`src/rtl/seq_chunk_adder_if.sv`:
```
// Request/response bundle for seq_chunk_adder: decode-side operation request and
// writeback-side result, each with its own valid/ready handshake.
interface seq_chunk_adder_if #(
    parameter int WIDTH = 16
);
    logic             in_valid;
    logic             in_ready;
    logic [WIDTH-1:0] A;
    logic [WIDTH-1:0] B;
    logic [2:0]       control;
    logic             coe;
    logic             out_valid;
    logic             out_ready;
    logic [WIDTH-1:0] C;
    logic             vout;
    logic             cout;

    modport master (
        output in_valid, A, B, control, coe, out_ready,
        input  in_ready, out_valid, C, vout, cout
    );

    modport slave (
        input  in_valid, A, B, control, coe, out_ready,
        output in_ready, out_valid, C, vout, cout
    );
endinterface

```
`src/rtl/seq_chunk_adder.sv`:
```
// Serial CHUNK-bit-per-cycle adder/subtractor with a persistent architectural carry flag.
// Optional macro ADDER_SAT_EN: clamp signed overflow for ADD/SUB/INC/DEC instead of wrapping.
module seq_chunk_adder #(
    parameter int WIDTH = 16,
    parameter int CHUNK = 4
) (
    input  logic            clk,
    input  logic            rst,
    seq_chunk_adder_if.slave bus
);
    localparam int N  = WIDTH / CHUNK;
    localparam int CW = (N > 1) ? $clog2(N) : 1;

    typedef enum logic [1:0] {IDLE, RUN, DONE} state_t;

    state_t           state, state_nx;
    logic [WIDTH-1:0] a_r, b_r, c_r;
    logic [2:0]       op_r;
    logic             coe_r, carry, vout_r, cflag;
    logic [CW-1:0]    cnt;

    logic             accept, last, flag_op, sub_op, raw_v;
    logic [WIDTH-1:0] b_eff, a_sh, b_sh;
    logic             cin;
    logic [CHUNK:0]   sum;

    assign accept  = (state == IDLE) && bus.in_valid;
    assign last    = (cnt == CW'(N - 1));
    assign flag_op = (bus.control[2:1] == 2'b11);
    assign sub_op  = (op_r == 3'b010) || (op_r == 3'b011) || (op_r == 3'b101);

    // Every op is reduced to A + Beff + cin; cflag is sampled here at the accept edge.
    always_comb begin
        b_eff = '0;
        cin   = 1'b0;
        case (bus.control)
            3'b000: begin b_eff = bus.B;  cin = 1'b0;   end
            3'b001: begin b_eff = bus.B;  cin = cflag;  end
            3'b010: begin b_eff = ~bus.B; cin = 1'b1;   end
            3'b011: begin b_eff = ~bus.B; cin = ~cflag; end
            3'b100: begin b_eff = '0;     cin = 1'b1;   end
            3'b101: begin b_eff = '1;     cin = 1'b0;   end
            default: begin b_eff = '0;    cin = 1'b0;   end
        endcase
    end

    assign a_sh  = a_r >> (cnt * CHUNK);
    assign b_sh  = b_r >> (cnt * CHUNK);
    assign sum   = {1'b0, a_sh[CHUNK-1:0]} + {1'b0, b_sh[CHUNK-1:0]} + {{CHUNK{1'b0}}, carry};
    // Only meaningful on the last chunk, where sum[CHUNK-1] is the result sign bit.
    assign raw_v = (a_r[WIDTH-1] == b_r[WIDTH-1]) && (sum[CHUNK-1] != a_r[WIDTH-1]);

`ifdef ADDER_SAT_EN
    logic sat_op;
    assign sat_op = (op_r == 3'b000) || (op_r == 3'b010) || (op_r == 3'b100) || (op_r == 3'b101);
`endif

    always_ff @(posedge clk) begin
        if (rst) state <= IDLE;
        else     state <= state_nx;
    end

    always_comb begin
        state_nx = state;
        case (state)
            IDLE:    if (bus.in_valid) state_nx = flag_op ? DONE : RUN;
            RUN:     if (last) state_nx = DONE;
            DONE:    if (bus.out_ready) state_nx = IDLE;
            default: state_nx = IDLE;
        endcase
    end

    always_ff @(posedge clk) begin
        if (rst) begin
            a_r    <= '0;
            b_r    <= '0;
            c_r    <= '0;
            op_r   <= '0;
            coe_r  <= 1'b0;
            carry  <= 1'b0;
            vout_r <= 1'b0;
            cflag  <= 1'b0;
            cnt    <= '0;
        end else begin
            case (state)
                IDLE: begin
                    if (accept) begin
                        a_r   <= bus.A;
                        b_r   <= b_eff;
                        op_r  <= bus.control;
                        coe_r <= bus.coe;
                        carry <= cin;
                        cnt   <= '0;
                        if (flag_op) begin
                            c_r    <= bus.A;
                            vout_r <= 1'b0;
                            cflag  <= bus.control[0];
                        end
                    end
                end
                RUN: begin
                    c_r[cnt*CHUNK +: CHUNK] <= sum[CHUNK-1:0];
                    carry <= sum[CHUNK];
                    cnt   <= cnt + 1'b1;
                    if (last) begin
                        vout_r <= raw_v;
                        if (coe_r) cflag <= sum[CHUNK] ^ sub_op;
`ifdef ADDER_SAT_EN
                        if (raw_v && sat_op)
                            c_r <= {a_r[WIDTH-1], {(WIDTH-1){~a_r[WIDTH-1]}}};
`endif
                    end
                end
                default: ;
            endcase
        end
    end

    assign bus.in_ready  = (state == IDLE);
    assign bus.out_valid = (state == DONE);
    assign bus.C         = c_r;
    assign bus.vout      = vout_r;
    assign bus.cout      = cflag;
endmodule

```
`src/flat_wrapper.sv`:
```
// flat-port wrapper written by rule: the top's interface ports become plain ports
module seq_chunk_adder_flat 
#(
    parameter int WIDTH = 16,
    parameter int CHUNK = 4
)
  (clk, rst, bus_in_valid, bus_A, bus_B, bus_control, bus_coe, bus_out_ready, bus_in_ready, bus_out_valid, bus_C, bus_vout, bus_cout);
  seq_chunk_adder_if #(.WIDTH(WIDTH)) bus_i ();
  input  logic clk;
  input  logic rst;
  input wire logic [$bits(bus_i.in_valid)-1:0] bus_in_valid;
  input wire logic [$bits(bus_i.A)-1:0] bus_A;
  input wire logic [$bits(bus_i.B)-1:0] bus_B;
  input wire logic [$bits(bus_i.control)-1:0] bus_control;
  input wire logic [$bits(bus_i.coe)-1:0] bus_coe;
  input wire logic [$bits(bus_i.out_ready)-1:0] bus_out_ready;
  output wire logic [$bits(bus_i.in_ready)-1:0] bus_in_ready;
  output wire logic [$bits(bus_i.out_valid)-1:0] bus_out_valid;
  output wire logic [$bits(bus_i.C)-1:0] bus_C;
  output wire logic [$bits(bus_i.vout)-1:0] bus_vout;
  output wire logic [$bits(bus_i.cout)-1:0] bus_cout;
  assign bus_i.in_valid = bus_in_valid;
  assign bus_i.A = bus_A;
  assign bus_i.B = bus_B;
  assign bus_i.control = bus_control;
  assign bus_i.coe = bus_coe;
  assign bus_i.out_ready = bus_out_ready;
  assign bus_in_ready = bus_i.in_ready;
  assign bus_out_valid = bus_i.out_valid;
  assign bus_C = bus_i.C;
  assign bus_vout = bus_i.vout;
  assign bus_cout = bus_i.cout;
  seq_chunk_adder #(.WIDTH(WIDTH), .CHUNK(CHUNK)) u_core (.clk(clk), .rst(rst), .bus(bus_i));
endmodule
```
`config.mk`:
```
export PLATFORM = asap7
export DESIGN_NAME = seq_chunk_adder_flat
export DESIGN_NICKNAME = d
export VERILOG_FILES = /design/src/rtl/seq_chunk_adder_if.sv /design/src/rtl/seq_chunk_adder.sv /design/src/flat_wrapper.sv
export SDC_FILE = /design/constraint.sdc
export NUM_CORES = 1
export LEC_CHECK = 0
export ABC_AREA = 1
export BUFFER_PORTS_ARGS = -buffer_cell BUFx2_ASAP7_75t_R
export CAP_MARGIN = 40
export CORE_MARGIN = 0.5
export CORE_UTILIZATION = 63
export CORNER = TC
export DETAILED_ROUTE_END_ITERATION = 7
export GPL_ROUTABILITY_DRIVEN = 0
export PLACE_DENSITY = 0.93
export SLEW_MARGIN = 20
export SYNTH_ARGS = -nofsm -noshare
export SYNTH_HDL_FRONTEND = slang
export SYNTH_SLANG_ARGS = --single-unit
export TNS_END_PERCENT = 5
```
`constraint.sdc`:
```
# times in ps, capacitances in fF
create_clock -name clk -period 810 [get_ports clk]
set_clock_uncertainty 20 [all_clocks]
set_input_delay 0 -clock clk [delete_from_list [all_inputs] [get_ports clk]]
set_output_delay 0 -clock clk [all_outputs]
set_load 1 [all_outputs]
```
==> summary.md, run 1 <==
| Metric | Value |
|---|---|
| I/O Pins | 60 |
| Synth Area per Inst | roughly 0.12 um2 |
| Switching part of the total | 0.3858 |
| Setup TNS | 0 ps |
| Worst min-delay path category | input port to flop |
| Skew-Pair Late Insertion Delay | ~67 ps |
| Top cell type by total area after synthesis | DFFHQNx1 |
| Max VDD drop | approximately 0.0015 V |
| Largest net degree at the start of global routing | 31 |
| Period utilisation layout | 0.7043 |
| Multi-input logic area | just over 30 um2 |
| Gate power share | 0.445 |
| CP Capture Type | flop |
| Endpoints failing setup | 0 |
| Vias | roughly 5,500 |
| Vias in the first global route | approximately 4,600 |
| Detailed Route Iter0 Violations | about 110 |
| Maximum operating frequency | ~1800 MHz |
| Reg2reg start | u_core.cnt[0] |
| WL M3 | between 800 and 900 um |
| GRT Residual Overflow | 0 |
| Switching power | 120.1 uW |
| Post-DRT Antenna Nets | 0 |
| Wl on M2 | 487 um |
| CORE AREA | 84.77 um2 |
| RSZ-0062 raised after global routing | no |
| Outcome | finished, final reports clean |
| Synth top area cells | DFFHQNx1, OA21x2, AOI221x1 |
| Post-synthesis cell area | approximately 55 um2 |
| 1st-pass router iterations | 4 |
| Req. time, crit path | about 840 ps |
| Hold Vio Cnt, Final | 0 |
| Seq pwr share | 0.381 |
| Num CTS Buffers | 9 |
| Sequential fraction of the synthesis area | 0.3153 |
| First-pass GRT wire length | ~2100 um |
| H-tree depth | 3 |
| Detailed-route wire length per cell | 2.323 um |
| Hpwl dp | a little under 800 um |
| Layout cell share with drive strength beyond 1 | 0.5097 |
| Post-synthesis register bit count | between 50 and 60 |
| Hold path startpoint | bus_A[10] |
| Routed length on M4 | roughly 240 um |
| Die Ht | 10.31 um |
| Pint | around 190 uW |
| Kind of critical path | flop to flop |
| CTS tree | built |
| CP Launch Type | flop |
| Post-synthesis compound-gate area fraction | 0.3927 |
| Final #Nets | 709 |
| Post-synthesis cell type count | 30 |
| R2r setup slk | 240 ps |
| Fin. max-slew vios | 0 |
| Hold path depth | 6 |
| Clock share of power | 0.173 |
| Max Cap Viol | 0 |
| Share of the synthesized area in the top cell type | 0.3153 |
| Relative slew slack | 0.3022 |
| Post-synthesis simple-gate area fraction | 0.1646 |
| CP Max Fanout | 14 |
| Cell count after synthesis | 449 |
| Worst Tran Pin Value | 223.3 ps |
| GR Util All Layers | 0.1566 |
| Pwr Total | a little over 300 uW |
| Port Buffers | a little under 60 |
| Worst Reg-to-Reg Cells | 16 |
| Asr flop ratio synth | 0 |
| Largest family of logic cells by synthesized area | compound AO/OA/AOI/OAI gates |
| Die area | 106.2 um2 |
| FF-to-FF End | u_core.bus.C[7] |
| Syn nets | around 490 |
| Root Driver | BUFx2 |
| P&R area growth vs syn | 32.49% |
| Antenna cells | 0 |
| Top FF cell, synth | DFFHQNx1 |
| Seq. cell area | ~17 um2 |
| Overall routed net length | around 1700 um |
| Reg clk slew, reported paths | between 30 and 40 ps |
| Fill cells | 240 |
| Xor/xnor share of the synthesized area | 0.002939 |
| Residual DRC count | 0 |
| Initial core utilization | 0.6438 |
| Adder-cell share of the synthesized area | 0.007481 |
| Worst Hold Endpoint | u_core.a_r[10] |
| TritonCTS Sinks | 59 |
| CP arrival | ~600 ps |
| PwrDens | 4304 nW/um2 |
| Warnings from Yosys | 1 |
| Clock buffer depth | 2 |
| Row Count | 34 |
| Post_cts resized | 0 |
| Shortest period the worst path allows | approximately 570 ps |
| Via density | between 7 and 8 |
| Die X | slightly above 10 um |
| Leak Pwr | a little over 0.06 uW |
synth_stat cells (all sizes together) (4+ instances only):
cell / count
BUF: 25
AND2: 11
OA211: 4
AND3: 7
AO32: 5
OAI21: 28
AO22: 4
AOI221: 17
OA21: 58
NOR2: 31
NAND2: 38
AO21: 38
INV: 85
DFFHQN: 59
AOI21: 27
area by class of cell:
type / count / area share
Timing Repair Buffer: 232 / 0.2353
Inverter: 85 / 0.05324
Multi-Input combinational cell: 280 / 0.4285
Clock inverter: 1 / 0.001008
Clock buffer: 14 / 0.01654
Sequential cell: 59 / 0.2380
Tap cell: 68 / 0.02742
stage by stage:
| stage | setup slack (ps) | instance area [um2] | utilization | std cells | hold WS (ps) |
|---|---|---|---|---|---|
| after CTS | 266.7 | 68.37 | 0.8065 | 685 | -50.27 |
| after global routing | 230.4 | 72.30 | 0.8529 | 739 | 0.5020 |
| final | 239.6 | 72.30 | 0.8529 | 739 | 4.478 |
| after global placement | 270.0 | 58.50 | 0.6901 | 553 | 7.474 |
| after detailed placement | 265.6 | 58.64 | 0.6918 | 554 | 7.845 |
| after floorplan | 379.0 | 54.57 | - | 449 | -10.91 |
kinds of logic after synthesis:
logic type / Yosys count
AOI/OAI and AO/OA: 186
buffers and inverters: 110
and+or+nand+nor: 91
DFF: 59
adders and majority gates: 2
xor gates and xnor gates: 1
sequential cells by signal, indices dropped and copies added (netlist names), 2 cells and up:
| name | flops |
|---|---|
| u_core.a_r | 16 |
| u_core.b_r | 16 |
| u_core.bus.C | 16 |
| u_core.cnt | 2 |
| u_core.op_r | 3 |
| u_core.state | 2 |
worst max-delay path, stage by stage, from the launching register on:
cell and delay [ps]:
DFFHQNx1 97, BUFx3 57, INVx3 38, NAND2x2 22, INVx1 32, NAND2x1 14, OA211x2 41, FAx1 39
INVx2 30, AOI21x1 25, NOR2x1 20, OAI21x1 25, NAND2x2 17, NAND2x2 21, NAND3x1 16, AOI21x1 15
BUFx2 20
per-layer routing:
layer	track usage	vias up	part of all wire
M7	0	-	0
M6	0	0	0
M5	0.05409	0	0.054
M4	0.04723	119	0.14
M3	0.3423	607	0.52
M2	0.3136	2826	0.28
M1	-	1923	-
placed cells by master (no fill, tap or decap), drive strengths merged:
| cell type | synthesis | layout |
|---|---|---|
| AO21 | 38 | 38 |
| AOI221 | 17 | 17 |
| AO32 | 5 | 5 |
| OA211 | 4 | 4 |
| NAND3 | 1 | 1 |
| NOR2 | 31 | 31 |
| OA22 | 1 | 1 |
| INV | 85 | 86 |
| NAND2 | 38 | 38 |
| OR2 | 2 | 2 |
| AO22 | 4 | 4 |
| DFFHQN | 59 | 59 |
| BUF | 25 | 246 |
| AND2 | 11 | 11 |
| OA21 | 58 | 58 |
| XOR2 | 1 | 1 |
| AOI22 | 2 | 2 |
| OAI22 | 2 | 2 |
| OAI21 | 28 | 28 |
| AND3 | 7 | 7 |
| FA | 2 | 2 |
| AOI21 | 27 | 27 |
| NOR3 | 1 | 1 |
worst max-delay path by stage:
stage,start,to,slack [ps],cells past startpoint
5_1_grt,u_core.cnt[0],u_core.bus.C[1],230,12
3_3_place_gp,u_core.cnt[0],u_core.bus.C[1],270,12
6_report,u_core.cnt[0],u_core.bus.C[7],240,16
3_5_place_dp,u_core.cnt[0],u_core.bus.C[1],266,12
4_1_cts,u_core.cnt[0],u_core.bus.C[1],267,12
2_1_floorplan,u_core.cnt[0],u_core.bus.C[1],379,12
power groups by stage:
stage                     sequential (uW)  clock, uW  combinational (uW)
after floorplan                       119          0                96.4
after global placement                121          0                 107
after detailed placement              121          0                 110
after CTS                             118       52.3                 124
after global routing                  119       55.9                 142
final                                 119       53.9                 139
what timing repair did:
item                                   4_1_cts  5_1_grt
setup buffers                                0        0
hold buffers                               116       54
endpoints found under the hold margin       59       40
No activity file was read; power rests on OpenSTA's default activity.
==> inputs of run 2 (changes only) <==
--- a/config.mk
+++ b/config.mk
@@ -9,11 +9,11 @@
 export BUFFER_PORTS_ARGS = -buffer_cell BUFx2_ASAP7_75t_R
 export CAP_MARGIN = 40
 export CORE_MARGIN = 0.5
-export CORE_UTILIZATION = 63
+export CORE_UTILIZATION = 58
 export CORNER = TC
 export DETAILED_ROUTE_END_ITERATION = 7
 export GPL_ROUTABILITY_DRIVEN = 0
-export PLACE_DENSITY = 0.93
+export PLACE_DENSITY = 0.87
 export SLEW_MARGIN = 20
 export SYNTH_ARGS = -nofsm -noshare
 export SYNTH_HDL_FRONTEND = slang
==> constraint.sdc (replaced) <==
# times in ps, capacitances in fF
create_clock -name clk -period 600 [get_ports clk]
set_clock_uncertainty 20 [all_clocks]
set_input_delay 0 -clock clk [delete_from_list [all_inputs] [get_ports clk]]
set_output_delay 0 -clock clk [all_outputs]
set_load 1 [all_outputs]
==> run 2 against run 1 <==
Against the previous run: total power is 38% higher; fmax is 11% higher; critical endpoint is now u_core.bus.C[1]; sequential power is 34% higher.
==> summary.md, run 2 (same netlist as run 1, synthesis figures left out) <==
| Metric | Value |
|---|---|
| Die Ht | 10.70 um (+3.8%) |
| P&R area growth vs syn | 32.75% |
| Reg2reg start | u_core.cnt[1] |
| Wl on M2 | 466 um (-4.3%) |
| CORE AREA | 90.83 um2 (+7.2%) |
| Final #Nets | 706 (-0.42%) |
| Overall routed net length | 1580 um (-8.0%) |
| Residual DRC count | 0 (unchanged) |
| Grt peak-use layer | M3 |
| Post-DRT Antenna Nets | 0 (unchanged) |
| Hpwl dp | 792.9 um (+2.0%) |
| Most common cell after layout, fill and taps aside | BUFx2 |
| Leak Pwr | 0.06123 uW (+0.60%) |
| GRT Residual Overflow | 0 (unchanged) |
| Pwr Total | 428.6 uW (+38%) |
| Vias in the first global route | 4,596 (-0.82%) |
| Port Buffers | 59 (unchanged) |
| Max incr delay on CP | 106 ps (+9 ps) |
| Dpl ws | 117.2 ps (-148.4 ps) |
| Maximum operating frequency | 1948 MHz (+11%) |
| Clock buffer depth | 2 (unchanged) |
| Endpoints failing setup | 0 (unchanged) |
| FF-to-FF End | u_core.bus.C[1] |
| Hold path startpoint | bus_control[1] |
| Antenna cells | 0 (unchanged) |
| Via density | 7.139 (-3.6%) |
| Routed length on M4 | 188 um (-21%) |
| Worst Hold Slack | 0.09610 ps (-4.382 ps) |
| Most used cell, CP | OA21x2 |
| Final worst slack | 86.58 ps (-153.0 ps) |
| Kind of critical path | flop to flop |
| CP Launch Type | flop |
| RSZ-0062 raised after global routing | no |
| GR Util All Layers | 0.1472 (-0.009398) |
| Die area | 114.5 um2 (+7.8%) |
| Period utilisation layout | 0.8557 (+0.1514) |
| M4 GRT Util | 0.03430 (-0.01293) |
| Max VDD drop | 0.002227 V (+44%) |
| Vias | 5,276 (-3.6%) |
| Num CTS Buffers | 9 (unchanged) |
| Shortest period the worst path allows | 513.4 ps (-57.03 ps) |
| PwrDens | 5917 nW/um2 (+37%) |
| CP Capture Type | flop |
| Grt M2 use | 0.2992 (-0.01447) |
| Row Count | 35 (+2.9%) |
| TritonCTS Sinks | 59 (unchanged) |
| CTS tree | built |
| R2r setup slk | 87 ps (-153 ps) |
| M3 GRT Util | 0.3366 (-0.005620) |
| Worst Hold Endpoint | u_core.op_r[1] |
| Reg clk slew, reported paths | 32 ps (about the same) |
| CP arrival | 543 ps (-61 ps) |
| Detailed-route wire length per cell | 2.138 um (-8.0%) |
| Root Driver | BUFx2 |
| Layout cell share with drive strength beyond 1 | 0.5082 (-0.001466) |
| Req. time, crit path | 630 ps (-214 ps) |
| Skew-Pair Late Insertion Delay | 66 ps (about the same) |
| 1st-pass router iterations | 4 (unchanged) |
| Worst Tran Pin Value | 228.1 ps (+4.771 ps) |
| Postcts setup bufs | 0 (unchanged) |
| WL M3 | 859 um (-4.3%) |
| Max Cap Viol | 0 (unchanged) |
| I/O Pins | 60 (unchanged) |
| Die X | 10.70 um (+3.8%) |
| Setup TNS | 0 ps (unchanged) |
| Relative slew slack | 0.2872 (-0.01491) |
| Initial core utilization | 0.6008 (-0.04299) |
| First-pass GRT wire length | 2093 um (-0.99%) |
| Slowest-stage cell, CP | DFFHQNx1 |
| Hold path depth | 4 (-2) |
| H-tree depth | 3 (unchanged) |
| Most frequent cells in the layout | BUFx2, INVx1, DFFHQNx1, OA21x2, AO21x1 |
| Hold Vio Cnt, Final | 0 (unchanged) |
| CP Max Fanout | 8 (-6) |
| Worst Reg-to-Reg Cells | 11 (-5) |
| Fin. max-slew vios | 0 (unchanged) |
| Detailed Route Iter0 Violations | 122 (+13%) |
| Largest net degree at the start of global routing | 45 (+45%) |
| Worst path cell trace | INVx3 > NAND2x1 > OA22x2 > OA21x2 > OA21x2 > FAx1 > INVx2 > FAx1 > AO22x1 > OA21x2 > OA21x2 |
| Outcome | finished, final reports clean |
| Worst min-delay path category | input port to flop |
| Fill cells | 324 (+35%) |
-- run 2: cell types whose count changed in the layout (fill, tap and decap cells not counted), sizes merged --
cell,change
BUF,-1
INV,-1
-- run 2: how the worst max path moves through the flow --
stage | endpoint | depth (start not counted) | start
final | u_core.bus.C[1] | 11 | u_core.cnt[1]
after global routing | u_core.bus.C[1] | 11 | u_core.cnt[1]
after CTS | u_core.bus.C[1] | 11 | u_core.cnt[1]
after detailed placement | u_core.bus.C[1] | 11 | u_core.cnt[1]
after global placement | u_core.bus.C[1] | 11 | u_core.cnt[1]
after floorplan | u_core.bus.C[1] | 12 | u_core.cnt[0]
-- run 2: power breakdown --
part / switching [uW] / internal (uW) / leakage [uW] / total [uW]
Combinational: 100 / 83.4 / 0.0461 / 184
Clock: 43.7 / 42.2 / 0.00181 / 85.9
Sequential: 14.6 / 144 / 0.0133 / 159
Total: 159 / 270 / 0.0612 / 429
-- run 2: final cells by class --
type,count,area [um2],area share
repair buffers,229,16.81,0.2320
well taps,70,2.041,0.02817
clock buffers,16,1.560,0.02153
flip-flops and latches,59,17.20,0.2375
multi-input cells,280,30.98,0.4277
inverters,85,3.849,0.05313
-- run 2: timing repair --
item | 4_1_cts | 5_1_grt
resized for setup | 0 | 0
hold buffers | 115 | 51
hold endpoints to repair | 59 | 36
-- run 2: worst max-delay path, delay by kind of cell, from the launching register on --
kind | cells | cell delay (ps)
AOI/OAI and AO/OA | 6 | 158
adders and majority gates | 2 | 109
buffers and inverters | 2 | 69
DFF | 1 | 106
and+or+nand+nor | 1 | 34
-- run 2: stage by stage --
stage / cells / instance area (um2) / util
3_3_place_gp: 556 / 58.64 / 0.6456
4_1_cts: 688 / 68.73 / 0.7567
3_5_place_dp: 557 / 58.79 / 0.6472
5_1_grt: 739 / 72.45 / 0.7976
2_1_floorplan: 449 / 54.57 / -
6_report: 739 / 72.45 / 0.7976
-- run 2: metal layers --
metal / up-vias / share of wire
M7: - / 0.0019
M6: 2 / 0
M5: 2 / 0.039
M4: 100 / 0.12
M3: 529 / 0.54
M2: 2725 / 0.29
M1: 1918 / -
==> inputs of run 3 (changes only) <==
--- a/config.mk
+++ b/config.mk
@@ -8,6 +8,7 @@
 export ABC_AREA = 1
 export BUFFER_PORTS_ARGS = -buffer_cell BUFx2_ASAP7_75t_R
 export CAP_MARGIN = 40
+export CORE_ASPECT_RATIO = 0.9
 export CORE_MARGIN = 0.5
 export CORE_UTILIZATION = 58
 export CORNER = TC
==> run 3 against run 2 <==
Against the previous run: worst setup slack worse by 10 ps; global-route usage is 0.71 points higher; sequential power hardly changed; critical endpoint is now u_core.carry; cell area is 2.2% higher; total power is 12% higher; worst hold slack better by 1.4 ps; die area hardly changed; register-to-register slack worse by 10 ps; clock-buffer cell count is 1 lower; clock power is 55% higher; largest power group unchanged; critical path type unchanged; critical path depth is 2 higher.
==> summary.md, run 3 (same netlist as run 1, synthesis figures left out) <==
| Metric | Value |
|---|---|
| Post_cts resized | 0 (unchanged) |
| TritonCTS Sinks | 59 (unchanged) |
| Most frequent cells in the layout | BUFx2, INVx1, DFFHQNx1, OA21x2, AO21x1 |
| Layout cell share with drive strength beyond 1 | 0.5147 (+0.006528) |
| Antenna cells | 0 (unchanged) |
| Detailed Route Iter0 Violations | 89 (-27%) |
| Initial core utilization | 0.6033 (+0.002517) |
| Hold buffers post-CTS | 115 (unchanged) |
| Max Cap Viol | 0 (unchanged) |
| Pwr Total | 479.1 uW (+12%) |
| Fill cells | 324 (unchanged) |
| Via density | 7.121 (-0.26%) |
| Max incr delay on CP | 106 ps (about the same) |
| Post-layout util | 0.8185 (+0.02091) |
| GRT Residual Overflow | 0 (unchanged) |
| GR Util All Layers | 0.1544 (+0.007140) |
| Placed cells | 554 (-0.54%) |
| Hpwl dp | 805 um (+1.5%) |
| RSZ-0062 raised after global routing | no |
| Port Buffers | 59 (unchanged) |
| H-tree depth | 3 (unchanged) |
| Leak Pwr | 0.06383 uW (+4.3%) |
| Hold Vio Cnt, Final | 0 (unchanged) |
| Switching part of the total | 0.3498 (-0.02001) |
| Fin. max-slew vios | 0 (unchanged) |
| Post-Layout Cell Count | 744 (+0.68%) |
| 1st-pass router iterations | 4 (unchanged) |
| Row Count | 33 (-5.7%) |
| Residual DRC count | 0 (unchanged) |
| Worst path cell trace | BUFx3 > NAND2x2 > INVx1 > NAND2x1 > OA211x2 > FAx1 > INVx2 > FAx1 > NOR2x1 > OAI21x1 > NAND2x1 > AOI221x1 > BUFx2 |
| Worst Tran Pin Value | 234.3 ps (+6.257 ps) |
| CP arrival | 559 ps (+16 ps) |
| CP Capture Type | flop |
| Root Driver | BUFx2 |
| Overall routed net length | 1640 um (+3.8%) |
| Period utilisation layout | 0.8727 (+0.01703) |
| Die area | 114.5 um2 (about the same) |
| First-pass GRT wire length | 2185 um (+4.4%) |
| P&R area growth vs syn | 35.67% |
| Endpoints failing setup | 0 (unchanged) |
| Slowest-stage cell, CP | DFFHQNx1 |
| Num CTS Buffers | 9 (unchanged) |
| Setup TNS | 0 ps (unchanged) |
| Detailed-route wire length per cell | 2.204 um (+3.1%) |
| Switching power | 167.6 uW (+5.7%) |
| Largest net degree at the start of global routing | 44 (-2.2%) |
| Die X | 11.22 um (+4.9%) |
| PwrDens | 6471 nW/um2 (+9.4%) |
| Pint | 311.4 uW (+15%) |
| Post-DRT Antenna Nets | 0 (unchanged) |
| R2r setup slk | 76 ps (-10 ps) |
| Worst min-delay path category | input port to flop |
| Vias | 5,298 (+0.42%) |
| Reg clk slew, reported paths | 39 ps (+8 ps) |
| CORE AREA | 90.45 um2 (-0.42%) |
| Vias in the first global route | 4,674 (+1.7%) |
| Shortest period the worst path allows | 523.6 ps (+10.22 ps) |
| Die Ht | 10.20 um (-4.7%) |
| Clock share of power | 0.278 (+0.078) |
| CP Launch Type | flop |
| Outcome | finished, final reports clean |
| Most common cell after layout, fill and taps aside | BUFx2 |
| Req. time, crit path | 635 ps (+6 ps) |
| Max VDD drop | 0.003369 V (+51%) |
| I/O Pins | 60 (unchanged) |
| Final #Nets | 715 (+1.3%) |
| Relative slew slack | 0.2677 (-0.01955) |
| Maximum operating frequency | 1910 MHz (-2.0%) |
| Skew-Pair Late Insertion Delay | 68 ps (+2 ps) |
| Seq pwr share | 0.333 (-0.038) |
| Postcts setup bufs | 0 (unchanged) |
| CTS tree | built |
| Kind of critical path | flop to flop |
| Clock buffer depth | 2 (unchanged) |
| CP Max Fanout | 8 (unchanged) |
| Gate power share | 0.390 (-0.039) |
==> run 3: worst paths after layout <==
kind | cells after the start | from | to
worst max-delay path | 13 | u_core.cnt[1] | u_core.carry
worst max register to register | 13 | u_core.cnt[1] | u_core.carry
worst min-delay path | 6 | bus_A[12] | u_core.a_r[12]
worst min register to register | 2 | u_core.bus.C[14] | u_core.bus.C[14]
==> run 3: layout make-up <==
cell class / instances / area, um2 / share of cell area
inverters: 85 / 3.849 / 0.05199
well taps: 66 / 1.925 / 0.02599
repair buffers: 238 / 17.48 / 0.2361
multi-input cells: 280 / 30.98 / 0.4185
flip-flops and latches: 59 / 17.20 / 0.2324
clock buffers: 15 / 2.493 / 0.03367
clock inverters: 1 / 0.1021 / 0.001378
==> run 3: worst max-delay path, delay by kind of cell (launching register included) <==
kind,cells,cell delay [ps]
AO/OA/AOI/OAI,3,90
adder cells (fa/ha/maj),2,84
buffers and inverters,4,131
flip-flops,1,106
AND/OR/NAND/NOR,4,75
==> run 3: per-stage QoR <==
stage               hold slack [ps]  cell area [um2]  setup WS, ps
floorplan                    -10.91            54.57         169.0
global placement              7.619            58.61         121.9
detailed placement            7.922            58.76         107.7
CTS                          -53.21            69.74         102.5
global route                -0.1241            74.04         69.44
finish                        1.459            74.04         76.37
==> run 3: power groups by stage <==
stage / logic, uW / registers (uW) / clock network (uW)
final: 187 / 159 / 133
after global routing: 191 / 160 / 135
after CTS: 169 / 158 / 130
after detailed placement: 150 / 163 / 0
after global placement: 147 / 163 / 0
after floorplan: 130 / 161 / 0
==> run 3: layer usage <==
layer,track usage,share of wire,wire (um),vias up
M5,0.04551,0.049,81,2
M3,0.3340,0.52,859,539
M6,0,0,0,0
M1,-,-,-,1936
M4,0.04306,0.13,206,116
M2,0.3238,0.30,492,2705
M7,0,0,0,-
